$ cat config.mk
export PLATFORM = ihp-sg13g2
export DESIGN_NAME = ifu_fetch_line_buffer
export DESIGN_NICKNAME = d
export VERILOG_FILES = /design/src/rtl/ifu_pkg.sv /design/src/rtl/ifu_line_fifo.sv /design/src/rtl/ifu_fetch_line_buffer.sv
export SDC_FILE = /design/constraint.sdc
export NUM_CORES = 1
export LEC_CHECK = 0
export BUFFER_PORTS_ARGS = -buffer_cell sg13g2_buf_2
export CORE_ASPECT_RATIO = 1.75
export CORE_MARGIN = 30
export CORE_UTILIZATION = 52
export DETAILED_ROUTE_END_ITERATION = 8
export HOLD_SLACK_MARGIN = 0.1
export PLACE_DENSITY = 0.74
export SLEW_MARGIN = 20
export SYNTH_ARGS = -nofsm -noshare
export SYNTH_HDL_FRONTEND = slang
export SYNTH_SLANG_ARGS = --single-unit
export TNS_END_PERCENT = 30
$ cat constraint.sdc
create_clock -name clk -period 1.6 [get_ports clk]
set_clock_uncertainty 0.15 [all_clocks]
set_input_delay 0.4 -clock clk [delete_from_list [all_inputs] [get_ports clk]]
set_output_delay 0.4 -clock clk [all_outputs]
set_load 0.005 [all_outputs]
$ cat src/rtl/ifu_pkg.sv
// rtl/ifu_pkg.sv - shared widths, fetch FSM states and line entry type
package ifu_pkg;

  localparam int ADDR_W     = 34;
  localparam int LINE_W     = 256;
  localparam int INST_W     = 32;
  localparam int SLOTS      = LINE_W / INST_W;
  localparam int SLOT_W     = $clog2(SLOTS);
  localparam int LINE_OFF_W = $clog2(LINE_W / 8);

  typedef enum logic [2:0] {
    IDLE,
    REQ,
    WAIT,
    HOLD,
    DROPWAIT
  } fetch_state_e;

  typedef struct packed {
    logic [LINE_W-1:0] data;
    logic [ADDR_W-1:0] line_pc;
    logic [SLOT_W-1:0] start_slot;
  } line_entry_t;

endpackage

$ cat src/rtl/ifu_line_fifo.sv
// rtl/ifu_line_fifo.sv - DEPTH-entry line FIFO with flush; exposes head and the
// start slot of the entry behind the head.
module ifu_line_fifo
  import ifu_pkg::*;
#(
  parameter int DEPTH = 2
) (
  input  logic                     clk,
  input  logic                     rst,
  input  logic                     flush_i,
  input  logic                     push_i,
  input  line_entry_t              push_entry_i,
  input  logic                     pop_i,
  output logic [$clog2(DEPTH):0]   count_o,
  output logic                     empty_o,
  output line_entry_t              head_o,
  output logic [SLOT_W-1:0]        next_start_o
);

  localparam int PW = $clog2(DEPTH);
  localparam int CW = PW + 1;

  line_entry_t   mem_q [DEPTH];
  logic [PW-1:0] rd_ptr_q, wr_ptr_q, nxt_ptr;
  logic [CW-1:0] count_q;
  logic          full, do_push, do_pop;

  assign full    = (count_q == CW'(DEPTH));
  assign empty_o = (count_q == '0);
  assign do_pop  = pop_i && !empty_o;
  // A full FIFO still takes a push when the head leaves in the same cycle.
  assign do_push = push_i && (!full || do_pop);
  assign nxt_ptr = rd_ptr_q + PW'(1);

  assign count_o      = count_q;
  assign head_o       = mem_q[rd_ptr_q];
  assign next_start_o = mem_q[nxt_ptr].start_slot;

  always_ff @(posedge clk) begin
    if (rst || flush_i) begin
      rd_ptr_q <= '0;
      wr_ptr_q <= '0;
      count_q  <= '0;
    end else begin
      if (do_push) wr_ptr_q <= wr_ptr_q + PW'(1);
      if (do_pop)  rd_ptr_q <= nxt_ptr;
      case ({do_push, do_pop})
        2'b10:   count_q <= count_q + CW'(1);
        2'b01:   count_q <= count_q - CW'(1);
        default: count_q <= count_q;
      endcase
    end
  end

  always_ff @(posedge clk) begin
    if (do_push) mem_q[wr_ptr_q] <= push_entry_i;
  end

endmodule

$ cat src/rtl/ifu_fetch_line_buffer.sv
// rtl/ifu_fetch_line_buffer.sv - sequential line fetch toward the Icache, line
// buffering and per-instruction hand-off to decode, with redirect flush.
module ifu_fetch_line_buffer
  import ifu_pkg::*;
#(
  parameter int DEPTH = 2
) (
  input  logic              clk,
  input  logic              rst,
  input  logic              i_redirect_valid,
  input  logic [ADDR_W-1:0] i_redirect_pc,
  output logic              o_req_valid,
  output logic [ADDR_W-1:0] o_req_addr,
  input  logic              i_req_ready,
  input  logic              i_resp_valid,
  input  logic [LINE_W-1:0] i_resp_data,
  output logic              o_inst_valid,
  output logic [INST_W-1:0] o_inst,
  output logic [ADDR_W-1:0] o_inst_pc,
  input  logic              i_inst_ready
);

  localparam int CW = $clog2(DEPTH) + 1;

  fetch_state_e      state_q;
  logic [ADDR_W-1:0] fetch_pc_q, pend_addr_q;
  logic              first_q;
  logic [SLOT_W-1:0] first_slot_q, rd_slot_q, rd_slot_d;

  logic [CW-1:0]     count, cnt_after;
  logic              empty, push, pop, req_fire, inst_fire, credit_after, outstanding;
  line_entry_t       head, push_entry;
  logic [SLOT_W-1:0] next_start;
  logic              unused_ok;

  assign req_fire    = (state_q == REQ) && i_req_ready;
  assign outstanding = (state_q == WAIT) || (state_q == DROPWAIT);
  assign push        = (state_q == WAIT) && i_resp_valid && !i_redirect_valid;
  assign inst_fire   = !empty && i_inst_ready;
  assign pop         = inst_fire && (rd_slot_q == SLOT_W'(SLOTS - 1)) && !i_redirect_valid;

  assign push_entry.data       = i_resp_data;
  assign push_entry.line_pc    = pend_addr_q;
  assign push_entry.start_slot = first_q ? first_slot_q : '0;

  ifu_line_fifo #(.DEPTH(DEPTH)) u_fifo (
    .clk          (clk),
    .rst          (rst),
    .flush_i      (i_redirect_valid),
    .push_i       (push),
    .push_entry_i (push_entry),
    .pop_i        (pop),
    .count_o      (count),
    .empty_o      (empty),
    .head_o       (head),
    .next_start_o (next_start)
  );

  always_comb begin
    cnt_after = count;
    if (push && !pop)      cnt_after = count + CW'(1);
    else if (pop && !push) cnt_after = count - CW'(1);
    credit_after = (cnt_after < CW'(DEPTH));
  end

  // Whichever entry becomes head starts reading at its own start slot.
  always_comb begin
    rd_slot_d = rd_slot_q;
    if (pop) begin
      if (count == CW'(1)) rd_slot_d = push ? push_entry.start_slot : '0;
      else                 rd_slot_d = next_start;
    end else if (inst_fire) begin
      rd_slot_d = rd_slot_q + SLOT_W'(1);
    end else if (push && empty) begin
      rd_slot_d = push_entry.start_slot;
    end
  end

  always_ff @(posedge clk) begin
    if (rst) begin
      state_q      <= IDLE;
      fetch_pc_q   <= '0;
      pend_addr_q  <= '0;
      first_q      <= 1'b0;
      first_slot_q <= '0;
      rd_slot_q    <= '0;
    end else if (i_redirect_valid) begin
      fetch_pc_q   <= {i_redirect_pc[ADDR_W-1:LINE_OFF_W], {LINE_OFF_W{1'b0}}};
      first_q      <= 1'b1;
      first_slot_q <= i_redirect_pc[LINE_OFF_W-1:2];
      rd_slot_q    <= '0;
      // A request still in flight after this cycle must have its line dropped.
      if (req_fire || (outstanding && !i_resp_valid)) state_q <= DROPWAIT;
      else                                            state_q <= REQ;
    end else begin
      rd_slot_q <= rd_slot_d;
      case (state_q)
        REQ: if (i_req_ready) begin
          pend_addr_q <= fetch_pc_q;
          fetch_pc_q  <= fetch_pc_q + ADDR_W'(LINE_W / 8);
          state_q     <= WAIT;
        end
        WAIT: if (i_resp_valid) begin
          first_q <= 1'b0;
          state_q <= credit_after ? REQ : HOLD;
        end
        HOLD:     if (count < CW'(DEPTH)) state_q <= REQ;
        DROPWAIT: if (i_resp_valid)       state_q <= REQ;
        default:  state_q <= state_q;
      endcase
    end
  end

  assign o_req_valid  = (state_q == REQ);
  assign o_req_addr   = fetch_pc_q;
  assign o_inst_valid = !empty;
  assign o_inst       = empty ? '0 : head.data[rd_slot_q*INST_W +: INST_W];
  assign o_inst_pc    = empty ? '0 : {head.line_pc[ADDR_W-1:LINE_OFF_W], rd_slot_q, 2'b00};

  assign unused_ok = ^{i_redirect_pc[1:0], head.start_slot};

endmodule

==> metrics, run 1 <==
# Taps=0; grt ovf=0; first-pass GRT wire length=approximately 190 mm; Layout area overhead=39.3%; CTS Sinks=~650; internal power=38.0 mW; DRC Markers=0; placed insts=between 3,000 and 4,000; Hold Slack=between 0.1 and 0.15 ns; RSZ-0062 raised after global routing=true; max cap viols=0; Critical Path End Type=primary output; part of the power in registers=0.570; hold path start=u_fifo.mem_q[1][0]; clock share of power=0.339; die height=493 µm; DR vias/cell=about 6; commonest cells after routing, fill and taps aside=649 x tiehi, 645 x dfrbpq_1, 581 x mux2_1, 422 x buf_2, 286 x dlygate4sd3_1; TritonCTS clock tree=built; max-fanout violation count=1; status=finished with violations; post-route cell area=slightly below 80,000 µm²; pwr dens=approximately 580 nW/µm²; Cell Count, Final, Fillers Out=roughly 3,700; final worst path period need=~2.1 ns; Post-Place Cell Area=between 60,000 and 70,000 µm²; Rel. slew slack=0.894; failing checks=fanout limit, setup timing; DRT Pass-1 Iters=4; largest net degree at the start of global routing=17; final setup vio count=between 600 and 700; maximum vdd drop=about 11 mV; kind of critical path=register to primary output; busiest grt layer=Metal2; post-route core utilization=0.729; DR iter-0 viols=roughly 1,300; GR Util Metal4=0.00421; I/O pin cnt=between 300 and 400; Least-Margin Pin Slew=about 0.27 ns; Die Width=just over 300 µm; clock latency on the worst-skew pair=between 0.3 and 0.4 ns; Worst Path Arrival=1.53 ns; Hold Vio Cnt, Final=0; Synth Cell Area=about 56,000 µm²; commonest non-fill, non-tap cell in the layout=tiehi; CP startpoint kind=register; GRT Metal3 Usage=0.153; CTS Buffer Depth=3; root buffer cell=buf_16; HP Class=register to register; # diodes=0; share of cells above drive strength 1=0.213; initial antenna violation count=1; syn_area_per_cell=between 20 and 30 µm²; period utilization=1.30; Final WS setup=-0.484 ns; leak pwr=~2600 nW; GRT Resource Usage Total=0.107; area of the core=between 100,000 and 150,000 µm²; Total Wirelength=roughly 130 mm; reg2reg start=rd_slot_q[0]; detailed placement HPWL=roughly 94 mm; Seq/Total Area, Yosys=0.570; Most used DFF post-synth=dfrbpq_1; TritonCTS Buffers=99; Routed Antenna Nets=0; nets=3,971; Yosys cell types=36; port bufs=between 300 and 400; Cells after Synth=roughly 2,100; Max Fclk=between 400 and 500 MHz; full die area=between 150,000 and 200,000 µm²; yosys warns=1; Max Slew Vio Count=0; detailed-route via count=~22,000; WP data required=about 1.1 ns; number of global-route vias before repair=about 23,000; Initial Util=0.524; crit-path max FO=8; Seq cells post-synth=649; Routability Congestion=around 0.57; Worst-path clk slew=around 0.030 ns; dpl ws=-0.413 ns; Net Sw Frac=0.161; row count=114; htree depth=4; NetSw=7.28 mW; WL/cell=about 34 µm; Metal2 Use GR=0.282; combinational fraction of design power=0.092
[power by group through the flow]
stage	combinational (mW)	sequential [mW]	clock, mW
finish	4.16	25.8	15.3
global route	4.46	26.0	15.9
CTS	4.07	25.8	15.4
detailed placement	3.56	25.9	0
global placement	3.45	25.8	0
floorplan	2.67	25.6	0
[cells in the mapped netlist, types with 17 or more instances]
| cell type | number | area share |
|---|---|---|
| o21ai_1 | 37 | 0.0060 |
| a21oi_1 | 90 | 0.015 |
| nand2_1 | 136 | 0.018 |
| nor2_1 | 30 | 0.0039 |
| buf_1 | 78 | 0.010 |
| buf_2 | 33 | 0.0054 |
| nand3_1 | 19 | 0.0031 |
| dfrbpq_1 | 649 | 0.57 |
| buf_16 | 19 | 0.015 |
| buf_4 | 34 | 0.0088 |
| mux4_1 | 160 | 0.11 |
| buf_8 | 27 | 0.011 |
| nand2b_1 | 34 | 0.0055 |
| mux2_1 | 582 | 0.19 |
| nor2b_1 | 17 | 0.0028 |
| and2_1 | 39 | 0.0063 |
[sequential cells by signal, indices dropped and copies added (netlist names), named ones only]
register	cells
first_slot_q	3
o_req_addr	29
u_fifo.rd_ptr_q	1
pend_addr_q	29
rd_slot_q	3
state_q	3
u_fifo.count_o	2
first_q	1
u_fifo.mem_q	576
u_fifo.wr_ptr_q	1
[critical path, stage by stage (launching register included)]
cell	delay, ns
dfrbpq_1	0.18
buf_8	0.12
buf_16	0.11
buf_16	0.09
buf_16	0.07
mux4_1	0.22
mux4_1	0.19
and2_1	0.11
buf_2	0.09
[logic make-up after synthesis]
group / after synthesis / synth area share
multiplexers: 742 / 0.299
buffers and inverters: 206 / 0.0527
flip-flops: 649 / 0.570
other: 2 / 0.000260
AND/OR/NAND/NOR: 325 / 0.0494
XOR/XNOR: 20 / 0.00521
AO/OA/AOI/OAI: 140 / 0.0236
[worst paths after layout]
path	end	slack, ns	cells past startpoint
setup / recovery	o_inst[13]	-0.48	8
hold / removal	u_fifo.mem_q[1][0]	0.14	2
setup reg to reg	u_fifo.mem_q[1][246]	-0.14	12
hold reg to reg	u_fifo.mem_q[1][0]	0.14	2
[stage by stage]
stage | total power, mW | TNS (ns)
6_report | 45.3 | -57.84
5_1_grt | 46.4 | -107.68
4_1_cts | 45.2 | -32.88
3_5_place_dp | 29.5 | -139.49
3_3_place_gp | 29.2 | -86.36
2_1_floorplan | 28.3 | -2.00
[per-layer routing]
layer,wire length [µm],share of wire
Metal3,50900,0.40
Metal2,71500,0.57
Metal5,14,0.00011
Metal4,4040,0.032
[layout make-up]
type                    instances  area (µm²)
fillers                      3906       28800
multi-input cells            1227       21200
clock buffers                 114        5170
repair buffers               1027       14700
tie cells                     656        4760
inverters                      15        83.5
flip-flops and latches        649       31800
clock inverters                 1        5.44
[what timing repair did]
| action | CTS | global route |
|---|---|---|
| hold endpoints to repair | 540 | 1 |
| setup endpoints to repair | 641 | 615 |
| setup buffers | 12 | 18 |
| pin swaps | 26 | 10 |
| gates resized for setup | 125 | 67 |
| hold buffers | 285 | 1 |
(Power assumes the default switching activity.)
==> run 2: changes to the inputs <==
==> constraint.sdc (replaced) <==
create_clock -name clk -period 1.8 [get_ports clk]
set_clock_uncertainty 0.15 [all_clocks]
set_input_delay 0.45 -clock clk [delete_from_list [all_inputs] [get_ports clk]]
set_output_delay 0.45 -clock clk [all_outputs]
set_load 0.005 [all_outputs]
==> metrics, run 2 (synthesis gave the netlist of run 1 again) <==
clock latency on the worst-skew pair=0.34 ns (about the same); max FFs per register=576 (unchanged); commonest non-fill, non-tap cell in the layout=tiehi; max cap viols=0 (unchanged); FF-to-FF path depth=8 (-4); HP Class=register to register; maximum vdd drop=11.6 mV (+6.2%); worst r2r dst=u_fifo.mem_q[0][134]; Post-Place Cell Area=64,800 µm² (-1.8%); GRT Resource Usage Total=0.101 (-0.00513); kind of critical path=register to primary output; Critical Path Max Stage Delay=0.23 ns (about the same); CTS Sinks=649 (unchanged); WL/cell=34.3 µm (+0.15%); Critical Path End Type=primary output; nets=3,874 (-2.4%); area of the core=107,000 µm² (unchanged); full die area=152,000 µm² (unchanged); placed insts=3,217 (-1.3%); Cell Count, Final, Fillers Out=3,592 (-2.6%); CTS Buffer Depth=3 (unchanged); initial antenna violation count=0 (-1); period utilization=1.16; htree depth=4 (unchanged); Worst-path clk slew=0.03 ns (about the same); # Taps=0 (unchanged); root buffer cell=buf_16; final setup vio count=51 (-92%); FF/Latch Area=31,800 µm² (about the same); I/O pin cnt=398 (unchanged); WP data required=1.20 ns (+0.15 ns); largest net degree at the start of global routing=17 (unchanged); crit-path max FO=4 (-4); largest reg by FF count=u_fifo.mem_q; DR vias/cell=5.85 (+0.17%); Worst path slowest cell=mux4_1; RSZ-0062 raised after global routing=true; Hold Vio Cnt, Final=0 (unchanged); final worst path period need=between 2 and 2.5 ns; row count=114 (unchanged); # fillers=4,138 (+5.9%); Layout area overhead=35.2%; failing checks=fanout limit, setup timing; DRC Markers=0 (unchanged); port bufs=388 (unchanged); TritonCTS Buffers=99 (unchanged); max-fanout violation count=1 (unchanged); Hold Slack=0.134 ns (-0.00447 ns); pwr dens=532 nW/µm² (-8.8%); reg2reg start=rd_slot_q[0]; Rel. slew slack=0.895 (+0.00146); Routability Congestion=0.578 (+1.5%); detailed-route via count=21,000 (-2.5%); Total Wirelength=123 mm (-2.5%); first-pass GRT wire length=177 mm (-4.7%); number of global-route vias before repair=22,400 (-3.6%); Die Width=308 µm (unchanged); Critical Path End=o_inst[15]; detailed placement HPWL=93.7 mm (-0.79%); area occupied by multi-input gates=21,200 µm² (about the same); leak pwr=2680 nW (+2.8%); Worst Path Arrival=1.50 ns (-0.03 ns); die height=493 µm (unchanged); share of cells above drive strength 1=0.206 (-0.00732); DR iter-0 viols=1,007 (-21%); # diodes=0 (unchanged); commonest cells after routing, fill and taps aside=649 x tiehi, 644 x dfrbpq_1, 582 x mux2_1, 431 x buf_2, 243 x dlygate4sd3_1; Final WS setup=-0.296 ns (+0.188 ns); reg2reg setup slack=0.05 ns (+0.19 ns); CP Cell Sequence=buf_16 > buf_8 > buf_16 > buf_16 > buf_8 > mux4_1 > mux4_1 > and2_1 > buf_2; TritonCTS clock tree=built; Initial Util=0.524 (unchanged); Max Slew Vio Count=0 (unchanged); status=finished with violations; Routed Antenna Nets=0 (unchanged); Max Fclk=roughly 480 MHz; Least-Margin Pin Slew=0.263 ns (-0.00367 ns); CP most frequent cell=buf_16; DRT Pass-1 Iters=7 (+3); grt ovf=0 (unchanged); post-route cell area=75,400 µm² (-3.0%); CP startpoint kind=register
-- run 2: cell count changes in the layout (fill, tap and decap cells not counted), sizes merged --
cell and delta:
dlygate4sd3 -43, buf -54
-- run 2: through the flow --
step | util | total power, mW | setup slack, ns | TNS [ns]
2_1_floorplan | - | 25.1 | 0.0362 | 0
3_3_place_gp | 0.608 | 26.0 | -0.0965 | -21.31
3_5_place_dp | 0.608 | 26.2 | -0.153 | -34.96
4_1_cts | 0.692 | 40.0 | -0.386 | -14.32
5_1_grt | 0.708 | 41.1 | -0.454 | -18.56
6_report | 0.708 | 40.1 | -0.296 | -8.83
-- run 2: per-layer routing --
metal | routed length (µm) | share of wire | vias to the layer above | track usage
Metal5 | 7 | 0.000057 | - | 0
Metal4 | 2950 | 0.024 | 2 | 0.00190
Metal3 | 50200 | 0.41 | 453 | 0.150
Metal2 | 70100 | 0.57 | 9927 | 0.266
Metal1 | - | - | 10600 | -
-- run 2: worst min-delay path by stage --
stage / from / to / depth (start not counted)
2_1_floorplan: u_fifo.mem_q[1][0] / u_fifo.mem_q[1][0] / 2
5_1_grt: i_resp_data[166] / u_fifo.mem_q[1][203] / 2
4_1_cts: i_resp_data[197] / u_fifo.mem_q[0][234] / 2
3_3_place_gp: u_fifo.mem_q[1][1] / u_fifo.mem_q[1][1] / 2
6_report: u_fifo.mem_q[1][2] / u_fifo.mem_q[1][2] / 2
3_5_place_dp: u_fifo.mem_q[1][0] / u_fifo.mem_q[1][0] / 2
-- run 2: final cells by class --
| type | count | area share |
|---|---|---|
| Tie cell | 656 | 0.0632 |
| Multi-Input combinational cell | 1227 | 0.281 |
| Inverter | 15 | 0.00108 |
| Clock buffer | 114 | 0.0686 |
| Sequential cell | 649 | 0.422 |
| Timing Repair Buffer | 930 | 0.164 |
| Clock inverter | 1 | 0.0000722 |
-- run 2: power by group --
group / internal [mW] / switching [mW]
sequential: 22.2 / 0.753
combinational: 2.35 / 1.20
clock: 9.18 / 4.44
total: 33.7 / 6.40
-- run 2: worst max-delay path: cells and delay by family, from the launching register on --
kind / cells / cell delay, ns
simple gates: 1 / 0.08
flops: 1 / 0.21
buf+inv: 6 / 0.45
mux: 2 / 0.42
-- run 2: timing repair --
item                                    CTS  global route
gates resized for setup                  81            68
endpoints found under the setup margin   70           134
setup buffers                             6            12
endpoints found under the hold margin   312           102
pin swaps                                11            27
hold buffers                            183            60
==> run 3: changes to the inputs <==
--- a/config.mk
+++ b/config.mk
@@ -8,12 +8,13 @@
 export BUFFER_PORTS_ARGS = -buffer_cell sg13g2_buf_2
 export CORE_ASPECT_RATIO = 1.75
 export CORE_MARGIN = 30
-export CORE_UTILIZATION = 52
+export CORE_UTILIZATION = 35
 export DETAILED_ROUTE_END_ITERATION = 8
 export HOLD_SLACK_MARGIN = 0.1
-export PLACE_DENSITY = 0.74
+export PLACE_DENSITY = 0.51
 export SLEW_MARGIN = 20
 export SYNTH_ARGS = -nofsm -noshare
 export SYNTH_HDL_FRONTEND = slang
+export SYNTH_HIERARCHICAL = 1
 export SYNTH_SLANG_ARGS = --single-unit
 export TNS_END_PERCENT = 30
==> metrics, run 3 <==
status=finished with violations; failing checks=fanout limit, setup timing; WP data required=1.20 ns (about the same); part of the power in registers=0.559 (-0.013); FF-to-FF path depth=10 (+2); Routability Congestion=0.548 (-5.3%); Max Fclk=452 MHz (-5.2%); clock latency on the worst-skew pair=0.36 ns (+0.02 ns); Synth Cell Area=57,300 µm² (+2.8%); DR iter-0 viols=862 (-14%); share of cells above drive strength 1=0.211 (+0.00475); HP Class=primary input to register; Metal4 routed WL=1.27 mm (-57%); Routed Antenna Nets=0 (unchanged); RSZ-0062 raised after global routing=true; Total Wirelength=137 mm (+11%); Net Sw Frac=0.166 (+0.00705); hold path start=i_resp_data[101]; largest net degree at the start of global routing=17 (unchanged); post-route cell area=78,200 µm² (+3.8%); Rel. slew slack=0.889 (-0.00567); Critical Path End Type=primary output; area of the core=163,000 µm² (+53%); Hold Vio Cnt, Final=0 (unchanged); full die area=218,000 µm² (+44%); detailed-route via count=21,000 (-0.29%); port bufs=388 (unchanged); WHS Endpoint=u_fifo/mem_q[0][138]; Least-Margin Pin Slew=0.277 ns (+0.0142 ns); WHS Path Cells=2 (unchanged); max FFs per register=576 (unchanged); CTS Buffer Depth=3 (unchanged); max-fanout violation count=1 (unchanged); Layout area overhead=36.5%; DRT Pass-1 Iters=5 (-2); period utilization=1.23 (+0.0639); WL/cell=35.5 µm (+3.3%); combinational fraction of design power=0.104 (+0.015); DR vias/cell=5.45 (-6.9%); pwr dens=523 nW/µm² (-1.8%); worst r2r dst=u_fifo/mem_q[1][39]; CTS Sinks=649 (unchanged); Hold Slack=0.153 ns (+0.0189 ns); TritonCTS Buffers=99 (unchanged); # fillers=8,926 (+120%); NetSw=6.81 mW (+6.4%); placed insts=3,439 (+6.9%); I/O pin cnt=398 (unchanged); area occupied by multi-input gates=22,900 µm² (+8.0%); Cells after Synth=2,250 (+8.0%); crit-path max FO=8 (+4); yosys warns=4 (+3); max cap viols=0 (unchanged); grt ovf=0 (unchanged); internal power=34.1 mW (+1.1%); DRC Markers=0 (unchanged); largest reg by FF count=u_fifo/mem_q; Die Width=366 µm (+19%); number of global-route vias before repair=23,900 (+6.7%); nets=4,130 (+6.6%); FF/Latch Area=31,800 µm² (about the same); initial antenna violation count=5 (+5); commonest cells after routing, fill and taps aside=867 x mux2_1, 649 x tiehi, 647 x dfrbpq_1, 449 x buf_2, 276 x dlygate4sd3_1; Worst Path Arrival=1.61 ns (+0.11 ns); first-pass GRT wire length=197 mm (+11%); Post-Place Cell Area=67,100 µm² (+3.6%); # diodes=0 (unchanged); final worst path period need=2.21 ns (+0.115 ns); Worst-path clk slew=0.03 ns (about the same); final setup vio count=89 (+75%); leak pwr=5950 nW (+120%); TritonCTS clock tree=built; reg2reg setup slack=-0.05 ns (-0.10 ns); GRT Resource Usage Total=0.0812 (-0.0203); # Taps=0 (unchanged); CP startpoint kind=register; routed length on Metal2=76.9 mm (+9.6%); root buffer cell=buf_16; Metal3 wire length=58.3 mm (+16%); Cell Count, Final, Fillers Out=3,848 (+7.1%); detailed placement HPWL=111 mm (+18%); htree depth=4 (unchanged); syn_area_per_cell=25.5 µm² (-4.8%); commonest non-fill, non-tap cell in the layout=mux2_1; Max Slew Vio Count=0 (unchanged); Power Total=40.9 mW (+1.9%); clock share of power=0.337 (-0.003); Final WS setup=-0.411 ns (-0.115 ns); reg2reg start=rd_slot_q[0]; row count=141 (+24%); dpl ws=-0.448 ns (-0.295 ns); Initial Util=0.352 (-0.171); kind of critical path=register to primary output; die height=595 µm (+21%); maximum vdd drop=6.39 mV (-45%)
-- run 3: cell types whose count changed in the layout (fill, tap and decap cells not counted), sizes merged, moves of 5 or more --
cell | previous run | this run
nand2b | 34 | 39
nor2 | 31 | 21
nand2 | 136 | 121
dlygate4sd3 | 243 | 276
xnor2 | 8 | 16
nor2b | 17 | 41
and2 | 39 | 13
buf | 801 | 850
mux2 | 582 | 868
mux4 | 160 | 64
-- run 3: area by class of cell --
type,count,area share
flip-flops and latches,649,0.407
multi-input cells,1405,0.292
repair buffers,1012,0.173
clock buffers,114,0.0661
tie cells,656,0.0609
inverters,11,0.000789
clock inverters,1,0.0000696
-- run 3: worst max-delay path, stage by stage (launching register included) --
cell      delay, ns
dfrbpq_2       0.23
buf_16         0.11
buf_2          0.10
buf_16         0.08
buf_16         0.08
buf_16         0.07
mux2_1         0.15
mux4_1         0.20
nand2b_1       0.05
a21oi_1        0.08
buf_2          0.09
-- run 3: routing by layer --
layer | up-vias | part of all wire | global-route usage
Metal5 | - | 0.00051 | 0
Metal4 | 10 | 0.0093 | 0.000345
Metal2 | 9546 | 0.56 | 0.205
Metal1 | 11200 | - | -
Metal3 | 179 | 0.43 | 0.126
-- run 3: metrics by stage --
step                       util  setup TNS, ns
after floorplan               -              0
after global placement    0.412         -67.68
after detailed placement  0.412         -82.52
after CTS                 0.478         -39.82
after global routing      0.481         -95.04
final                     0.481         -19.67
-- run 3: worst max path at each step --
stage                           endpoint  slack [ns]             start  depth (start not counted)
floorplan           u_fifo/mem_q[0][212]       0.004  i_redirect_valid                         11
global placement              o_inst[12]       -0.28          register                          8
detailed placement  u_fifo/mem_q[1][109]       -0.45  i_redirect_valid                         10
global route                  o_inst[13]       -0.61          register                          7
finish                         o_inst[7]       -0.41          register                         10
CTS                           o_inst[20]       -0.57          register                          8
-- run 3: power by group through the flow --
stage	clock network, mW	registers [mW]	logic [mW]
after floorplan	0	22.7	2.79
after global placement	0	22.9	3.82
after detailed placement	0	23.0	3.85
after CTS	14.0	22.9	4.30
after global routing	14.5	23.0	4.67
final	13.8	22.8	4.27
-- run 3: timing repair --
action | CTS | global route
hold endpoints to repair | 500 | 8
gates resized for setup | 121 | 52
pin swaps | 11 | 10
hold buffers | 270 | 6
endpoints found under the setup margin | 577 | 616
setup buffers | 14 | 8
